[config.mk]
export PLATFORM = asap7
export DESIGN_NAME = cpu_output_buffer
export DESIGN_NICKNAME = d
export VERILOG_FILES = /design/src/rtl/cpu_output_buffer.sv
export SDC_FILE = /design/constraint.sdc
export NUM_CORES = 1
export LEC_CHECK = 0
export ABC_CLOCK_PERIOD_IN_PS = 387
export BUFFER_PORTS_ARGS = -buffer_cell BUFx3_ASAP7_75t_R
export CORE_MARGIN = 2.5
export CORE_UTILIZATION = 39
export CORNER = TC
export DETAILED_ROUTE_END_ITERATION = 8
export GPL_TIMING_DRIVEN = 0
export PLACE_DENSITY = 0.61
export REMOVE_ABC_BUFFERS = 1
export SLEW_MARGIN = 25
export SYNTH_ARGS = -nofsm -noshare
export SYNTH_HDL_FRONTEND = slang
export SYNTH_SLANG_ARGS = --single-unit
[constraint.sdc]
# times in ps, capacitances in fF
create_clock -name clock -period 387 [get_ports clock]
set_input_delay 19.35 -clock clock [delete_from_list [all_inputs] [get_ports clock]]
set_output_delay 19.35 -clock clock [all_outputs]
set_load 5 [all_outputs]
[src/rtl/cpu_output_buffer.sv]
// cpu_output_buffer
// Captures words presented by the CPU output port (qualified by inFlag) into a
// first-word-fall-through FIFO, then drains them to a consumer over a
// valid/ready handshake. Words that arrive while the FIFO is full are dropped,
// which raises a sticky overflow flag and a saturating drop counter.
//
// Ports:
//   clock, reset        system clock, synchronous active-high reset
//   inFlag, inData      CPU output-valid pulse and word
//   dataOut, dataValid  head-of-FIFO word (0 when empty) and its valid flag
//   dataReady           consumer accepts the head word this cycle
//   count, full, empty  occupancy status
//   overflow, dropCount sticky drop flag and saturating drop count
//   clearOverflow       clears overflow and dropCount
module cpu_output_buffer #(
  parameter int WIDTH    = 32,
  parameter int DEPTH    = 8,
  parameter int PTRWIDTH = 3
) (
  input  logic                clock,
  input  logic                reset,
  input  logic                inFlag,
  input  logic [WIDTH-1:0]    inData,
  output logic [WIDTH-1:0]    dataOut,
  output logic                dataValid,
  input  logic                dataReady,
  output logic [PTRWIDTH:0]   count,
  output logic                full,
  output logic                empty,
  output logic                overflow,
  input  logic                clearOverflow,
  output logic [7:0]          dropCount
);

  localparam logic [PTRWIDTH:0] C_DEPTH = (PTRWIDTH+1)'(DEPTH);

  logic [WIDTH-1:0]    r_mem [DEPTH];
  logic [PTRWIDTH-1:0] r_wrPtr;
  logic [PTRWIDTH-1:0] r_rdPtr;
  logic [PTRWIDTH:0]   r_count;
  logic                r_overflow;
  logic [7:0]          r_dropCount;

  logic w_full;
  logic w_empty;
  logic w_pop;
  logic w_push;
  logic w_drop;

  // Status comes from the occupancy counter so full and empty stay
  // distinguishable when the pointers coincide.
  assign w_full  = (r_count == C_DEPTH);
  assign w_empty = (r_count == '0);

  // A pop in the same cycle frees a slot, so a full FIFO can still accept.
  assign w_pop  = !w_empty && dataReady;
  assign w_push = inFlag && (!w_full || w_pop);
  assign w_drop = inFlag && w_full && !w_pop;

  always_ff @(posedge clock) begin
    if (w_push) begin
      r_mem[r_wrPtr] <= inData;
    end
  end

  always_ff @(posedge clock) begin
    if (reset) begin
      r_wrPtr <= '0;
      r_rdPtr <= '0;
      r_count <= '0;
    end else begin
      if (w_push) begin
        r_wrPtr <= r_wrPtr + 1'b1;
      end
      if (w_pop) begin
        r_rdPtr <= r_rdPtr + 1'b1;
      end
      case ({w_push, w_pop})
        2'b10:   r_count <= r_count + 1'b1;
        2'b01:   r_count <= r_count - 1'b1;
        default: r_count <= r_count;
      endcase
    end
  end

  // A drop in the same cycle as a clear wins: the clear is applied first and
  // the new drop is then counted on top of it.
  always_ff @(posedge clock) begin
    if (reset) begin
      r_overflow  <= 1'b0;
      r_dropCount <= '0;
    end else if (w_drop) begin
      r_overflow <= 1'b1;
      if (clearOverflow) begin
        r_dropCount <= 8'd1;
      end else if (r_dropCount != '1) begin
        r_dropCount <= r_dropCount + 1'b1;
      end
    end else if (clearOverflow) begin
      r_overflow  <= 1'b0;
      r_dropCount <= '0;
    end
  end

  always_comb begin
    dataOut = '0;
    if (!w_empty) begin
      dataOut = r_mem[r_rdPtr];
    end
  end

  assign dataValid = !w_empty;
  assign count     = r_count;
  assign full      = w_full;
  assign empty     = w_empty;
  assign overflow  = r_overflow;
  assign dropCount = r_dropCount;

endmodule
=== Word level (Yosys, flattened, before mapping) ===
Memory sizes are Yosys's and may differ from the RTL's. A register that Yosys moved wholly into a read port is not among the register bits.
Cells that the tools add are included.

* Bits in writable memories: 256
* Memories kept: 1
* Memory bits (read-only): 0
* Flip-flop bits (word level): 19
* Latch bits: 0
* Bits of input ports: 37
* Output and inout bits: 48

* Divide/modulo/power cells: 0
* Muxes and demuxes: 12
* Bitwise operators: 0
* Shifts and indexed selects: 0
* Eq/ne operators: 4
* $lt $le $gt $ge: 0
* Add/sub/neg operators: 5
* Reduce and logical (&&, ||, !) cells: 13
* Multipliers: 0

{| class="wikitable"
|+ Memory list
! name !! words !! width !! read ports !! clocked after memory_dff !! wr ports !! line !! source
|-
| r_mem || 8 || 32 || 1 || 1 || 1 || 37 || <nowiki>logic [WIDTH-1:0] r_mem [DEPTH];</nowiki>
|}

{| class="wikitable"
|+ Operators with widths
! cell !! number
|-
| 32-bit 2-to-1 mux || 1
|-
| 8-bit 2-to-1 mux || 4
|-
| 8-bit by 1-bit adder with 8-bit output (second input constant) || 1
|-
| 8-bit inequality test (second input constant) || 1
|-
| 4-bit case mux with 2 select lines || 1
|-
| 3-bit by 1-bit adder with 3-bit output (second input constant) || 2
|-
| 3-bit 2-to-1 mux || 2
|-
| 2-bit nonzero test || 3
|-
| 4-bit by 1-bit adder with 4-bit output (second input constant) || 1
|-
| 4-bit equality test (second input constant) || 1
|-
| 1-bit logical AND || 4
|-
| 4-bit zero test || 1
|-
| 1-bit 2-to-1 mux || 4
|-
| 4-bit by 1-bit subtractor with 4-bit output (second input constant) || 1
|-
| 1-bit zero test || 3
|-
| 2-bit by 1-bit equality test with 1-bit output (second input constant) || 1
|-
| 2-bit equality test (second input constant) || 1
|-
| 2-bit AND reduction || 1
|-
| 1-bit logical OR || 1
|}

=== Logic depth before layout (Yosys ltp) ===
Gate-level depths: netlist (run 1).

* Word-level depth: 7
* Depth in mapped cells: 10
* Gate-level depth less buffers: 9

=== Least setup slack after synthesis (run 1) ===
Ideal clock, no wire load.

* Path type: register to register
* Start: register r_count[0], in the netlist count[0]
* End: register r_count[2], in the netlist count[2]
* Path buffers: 1
* Path slack: 51.7 ps
* Stages on the path, launching flop included: 11
* Arrival time: 329.5 ps
* Library setup time: 5.8 ps
* Cells stage by stage: DFFHQNx1 AND4x1 BUFx2 OR2x2 NOR2x1 FAx1 INVx1 AND3x1 AO32x1 OA211x2 AO21x1

* Word-level cells in the longest chain between the ends: 7
* Elaborated cells on any way between the ends: 13
* Those cells by class: 2 x add/sub; 3 x eq/ne; 1 x mux; 7 x reduce/logical

{| class="wikitable"
|+ Ends and longest elaborated chain
! item !! line !! source
|-
| start: declaration || 40 || <nowiki>logic [PTRWIDTH:0] r_count;</nowiki>
|-
| start signal: assignment || 79 || <nowiki>2'b10: r_count <= r_count + 1'b1;</nowiki>
|-
| start signal: assignment || 80 || <nowiki>2'b01: r_count <= r_count - 1'b1;</nowiki>
|-
| start signal: assignment || 81 || <nowiki>default: r_count <= r_count;</nowiki>
|-
| 4-bit zero test * || 53 || <nowiki>assign w_empty = (r_count == '0);</nowiki>
|-
| via empty || 29 || <nowiki>output logic empty,</nowiki>
|-
| 1-bit zero test * || 56 || <nowiki>assign w_pop = !w_empty && dataReady;</nowiki>
|-
| 1-bit logical AND * || 56 ||
|-
| 1-bit logical OR || 57 || <nowiki>assign w_push = inFlag && (!w_full || w_pop);</nowiki>
|-
| 1-bit logical AND || 57 ||
|-
| 2-bit by 1-bit equality test with 1-bit output or 2-bit equality test (tied branches) || 78 || <nowiki>case ({w_push, w_pop})</nowiki>
|-
| 4-bit case mux with 2 select lines or 2-bit nonzero test (tied branches) || -- ||
|}

Mark *: on every way through the listed nets, which the timed path passes. The rest lies on a longest branch.
A chain may end at the register's enable or synchronous reset.

==> results of run 1 <==
-- cell families after synthesis --
group	count (synthesis)	share of synthesized area (%)
AO/OA/AOI/OAI	465	24.63
XOR/XNOR	9	0.7569
adder cells (fa/ha/maj)	1	0.1070
buffers and inverters	272	9.732
flip-flops	278	42.51
AND/OR/NAND/NOR	475	22.26
-- per-layer routing --
metal | GRT usage (%) | vias to the layer above | share of wire [%]
M1 | - | 5405 | -
M2 | 16.53 | 7349 | 43
M3 | 12.92 | 555 | 46
M4 | 2.024 | 71 | 9.2
M5 | 0.9219 | 0 | 1.8
M6 | 0 | 0 | 0
M7 | 0 | - | 0
-- registers in the layout, summed over array words and instances, names as in the netlist, named ones only --
name       count
r_mem        256
count          4
overflow       1
r_wrPtr        3
dropCount      8
r_rdPtr        3
-- area by class of cell --
type | instances | area, um2
Clock buffer | 24 | 5.963
Clock inverter | 5 | 0.6998
Fill cell | 2399 | 258.0
Inverter | 155 | 7.115
Multi-Input combinational cell | 952 | 92.00
Sequential cell | 278 | 81.17
Tap cell | 162 | 4.724
Timing Repair Buffer | 298 | 32.08
Timing Repair inverter | 1 | 0.1166
-- worst max-delay path, delay by kind of cell, from the launching register on --
| kind | cells | cell delay, ps |
|---|---|---|
| AO/OA/AOI/OAI | 2 | 75 |
| flip-flops | 1 | 76 |
| AND/OR/NAND/NOR | 1 | 28 |
| buffers and inverters | 5 | 109 |
-- cell usage in the layout (no fill, tap or decap), types with 21 or more instances in the layout --
cell type and n:
DFFHQNx1 273, BUFx2 132, OR3x1 38, OA21x2 71, NOR2x1 198, BUFx16f 21, AND4x1 36, OA211x2 130
INVx1 149, AO21x2 84, AO21x1 174, BUFx6f 68, NAND2x1 162, BUFx3 74
-- final timing paths --
path | from | slack (ps) | end | cells past startpoint
worst max-delay path | register | -12 | dataOut[14] | 8
worst min-delay path | inData[10] | 5 | r_mem[5][10] | 4
worst max register to register | count[2] | 12 | r_mem[6][29] | 9
worst min register to register | dropCount[7] | 58 | dropCount[7] | 1
-- power by group --
group	switching [mW]	total [mW]	leakage [nW]	internal (mW)
Clock	0.306	0.631	9.69	0.326
Sequential	0.149	1.34	62.5	1.19
Combinational	0.537	1.20	152	0.667
Total	0.992	3.17	225	2.18
-- per-stage QoR --
| stage | area [um2] | power, mW | cells | hold slack (ps) |
|---|---|---|---|---|
| CTS | 222.1 | 3.160 | 1871 | 0.1400 |
| floorplan | 179.0 | 2.220 | 1383 | 27.56 |
| finish | 223.9 | 3.174 | 1875 | 4.742 |
| detailed placement | 201.4 | 2.448 | 1688 | 51.41 |
| global route | 223.9 | 3.273 | 1875 | 1.649 |
| global placement | 191.0 | 2.411 | 1629 | 51.15 |
-- what timing repair did --
action	4_1_cts	5_1_grt
cloned	8	4
resized for setup	43	39
setup buffers	17	0
hold buffers	129	2
endpoints found under the setup margin	115	39
pin swaps	2	10
endpoints found under the hold margin	276	3
==> out/results.txt, run 1 <==
dpl hpwl: 2564 um
synth warn: 1
total gr overflow: 0
Crit. End Element: output pin
most common cell in the synthesized netlist: DFFHQNx1
post-synthesis cell count: 1,500
# setup viols final: 22
CTS root buf: BUFx8
port bufs: 84
share of layout cells above drive strength 1: 38.18%
post-synth top area share: 42.51%
Seq/Total Area, Yosys: 42.51%
PnR worst setup slack: -12.50 ps
TritonRoute pass-1 iters: 4
Arr. time, crit path: 380 ps
DRT iter0 DRCs: 329
CP max stage delay: 76 ps
Clock Skews: 7.589 ps
Post-Route Utilization: 46.46%
cell taking the most area after synthesis: DFFHQNx1
Max IR drop VDD: 7252 uV
Die ar.: 735.1 um2
Nets: 1,741
Num CTS Buffers: 17
most frequent cells after synthesis: 278 x DFFHQNx1, 198 x NOR2x1, 174 x AO21x1, 165 x NAND2x1, 153 x INVx1
fmax: 2.503 GHz
Fin Setup TNS: -159.5 ps
critical path launch point type: register
failing checks: negative setup slack
Post-DRT Antenna Nets: 0
WL final: 4252 um
Final Max Slew Viols: 0
slowest CP cell: DFFHQNx3
DR vias: 13,380
pin count of the biggest net entering global routing: 47
Main synth FF type: DFFHQNx1
Mapped Area: 190.7 um2
Max-Cap Viols: 0
routed length on M4: 393 um
Layout area overhead: 17.39%
syn avg cell area: 0.1271 um2
Placement Setup Slack: -50.69 ps
Routed wire per std cell: 2.268 um
Die H: 27.11 um
Fin. Hold Viols: 0
Synth cell types: 31
peak fanout along the critical path: 11
Sink Count: 278
Synth async-reset ratio: 0%
CTS tree: built
post-route minimum period: 399.5 ps
n_diodes: 0
worst slew pin tran: 161.7 ps
PwrDens: 14,180 nW/um2
row count: 81
Leak Pwr: 224.5 nW
CP Cell Sequence: BUFx16f > BUFx16f > BUFx12f > BUFx12f > OA211x2 > OR3x1 > OA211x2 > BUFx6f
DRT M2 WL: 1835 um
DRC: 0
required time worst endpoint: 368 ps
htree depth: 1
kind of critical path: reg2out
gr usage total: 6.674%
Worst-Skew Late Latency: 86 ps
CTS Buffer Depth: 3
worst min-delay path class: in2reg
first-pass GRT wire length: 6408 um
routed wl M3: 1946 um
Slew headroom: 49.47%
status: finished with violations
Via density: 7.136
fin crit share: 103.2%
core area: 481.8 um2
vias in the first global route: 12,020
Final GP Congestion: 0.5138
I/O pin count: 85
initial cell density of the core: 39.58%
Worst-path clk slew: 17 ps
leading post-synthesis cells by cell area: DFFHQNx1 43%, NOR2x1 9.1%, AO21x1 8.0%, OA211x2 8.0%, NAND2x1 7.6%
flops & latches, synth: 278
unrepaired setup endpoints after global routing: true
chip width: 27.11 um
No activity file was read; power rests on OpenSTA's default activity.
==> run 2: changes to the inputs <==
BUFFER_PORTS_ARGS = default   (was -buffer_cell BUFx3_ASAP7_75t_R)
CORE_UTILIZATION = 30   (was 39)
DONT_BUFFER_PORTS = 1   (was default)
PLACE_DENSITY = 0.5   (was 0.61)
SLEW_MARGIN = default   (was 25)
==> out/results.txt, run 2 (synthesis results as in run 1) <==
worst slew pin tran: 304.0 ps
Leak Pwr: 225.5 nW
gr usage total: 5.995%
CTS tree: built
most common cell after layout, fill and taps aside: DFFHQNx1
Final Max Slew Viols: 0
Max IR drop VDD: 3739 uV
setup slack, reg-to-reg: 11 ps
dpl cells: 1,660
CP Cell Sequence: BUFx3 > BUFx16f > NAND2x1 > OA211x2 > OR3x1 > OA211x2
hold path endpoint: r_mem[7][30]
critical path launch point type: register
DRC: 0
Via density: 7.036
fmax: 2.607 GHz
chip width: 30.21 um
PwrDens: 14,050 nW/um2
status: finished clean
CP dominant cell by count: OA211x2
# setup viols final: 0
Num CTS Buffers: 17
Fin. Hold Viols: 0
max reg flops: 256
row count: 92
worst min-delay path class: in2reg
CP max stage delay: 69 ps
first-pass GRT wire length: 7024 um
Most flops, register: r_mem
Die ar.: 912.8 um2
TritonRoute pass-1 iters: 4
required time worst endpoint: 368 ps
Arr. time, crit path: 364 ps
I/O pin count: 85
htree depth: 1
DRT iter0 DRCs: 279
n_diodes: 0
Worst-path clk slew: 18 ps
CTS root buf: BUFx8
Fill cells: 2,878
hold path start: inData[30]
Layout area overhead: 18.27%
fin crit share: 99.13%
R2R Path End: r_mem[3][5]
Nets: 1,722
core area: 625.1 um2
total power: 3.169 mW
kind of critical path: reg2out
unrepaired setup endpoints after global routing: true
post-route insts no fill: 1,924
total gr overflow: 0
port bufs: 0
pin count of the biggest net entering global routing: 37
Crit. End Element: output pin
WL final: 4825 um
Post-DRT Antenna Nets: 0
Die H: 30.21 um
share of layout cells above drive strength 1: 37.57%
Slew headroom: 5.007%
worst r2r path cells: 10
Reg-to-Reg Start: count[3]
peak fanout along the critical path: 18
Routed wire per std cell: 2.508 um
initial cell density of the core: 30.51%
dpl hpwl: 2742 um
Worst-Skew Late Latency: 86 ps
slowest CP cell: DFFHQNx3
hold depth: 4
Max-Cap Viols: 0
Sink Count: 278
Clock Skews: 8.634 ps
WHS: 2.287 ps
most frequent cells in the layout: 273 x DFFHQNx1, 198 x NOR2x1, 192 x BUFx2
Final GP Congestion: 0.5155
CTS Buffer Depth: 3
vias in the first global route: 12,250
DR vias: 13,540
post-route minimum period: 383.6 ps
## run 2: cell type report
cell class	instances	area (um2)	share of cell area, %
repair buffers	280	31.62	14.02
clock inverters	6	0.4374	0.1939
flip-flops and latches	278	81.17	35.99
inverters	155	7.552	3.348
multi-input cells	952	92.07	40.82
clock buffers	22	5.963	2.644
well taps	231	6.736	2.986
## run 2: per-layer routing
metal,vias to the layer above,global-route usage (%),routed length (um)
M2,7486,14.66,2122
M6,0,0,0
M7,-,0,0
M5,2,0.9943,115
M1,5366,-,-
M4,83,1.903,415
M3,600,11.56,2170
## run 2: what timing repair did
item / CTS / global route
pin swaps: 8 / 22
hold buffers: 189 / 2
endpoints found under the hold margin: 278 / 2
setup buffers: 22 / 5
setup endpoints to repair: 189 / 62
gates resized for setup: 35 / 25
gates cloned: 14 / 5
## run 2: how the worst max path moves through the flow
stage | from | end | slack [ps] | cells past startpoint
after global placement | register | dataOut[2] | -1042 | 4
after floorplan | register | dataOut[0] | -593 | 4
after global routing | register | dataOut[2] | -9 | 6
after CTS | register | dataOut[20] | 0.4 | 6
after detailed placement | register | dataOut[9] | -114 | 6
final | register | dataOut[25] | 3 | 6
## run 2: worst max-delay path, delay by kind of cell, from the launching register on
family | cells | cell delay, ps
AND/OR/NAND/NOR | 2 | 38
flip-flops | 1 | 69
buffers and inverters | 2 | 78
AO/OA/AOI/OAI | 2 | 87
## run 2: where the power goes
part | switching, mW | total [mW] | leakage, nW | internal, mW
logic | 0.553 | 1.20 | 153 | 0.649
clock network | 0.303 | 0.633 | 9.70 | 0.330
registers | 0.144 | 1.33 | 62.5 | 1.19
## run 2: through the flow
stage          setup WS (ps)  setup TNS [ps]  cell area, um2  util [%]
2_1_floorplan         -593.4          -39072           179.0         -
3_3_place_gp           -1042          -80611           185.7     29.71
3_5_place_dp          -113.8           -7887           196.0     31.36
4_1_cts               0.3587               0           222.5     35.60
5_1_grt               -8.937          -125.7           225.6     36.08
6_report               3.372               0           225.6     36.08
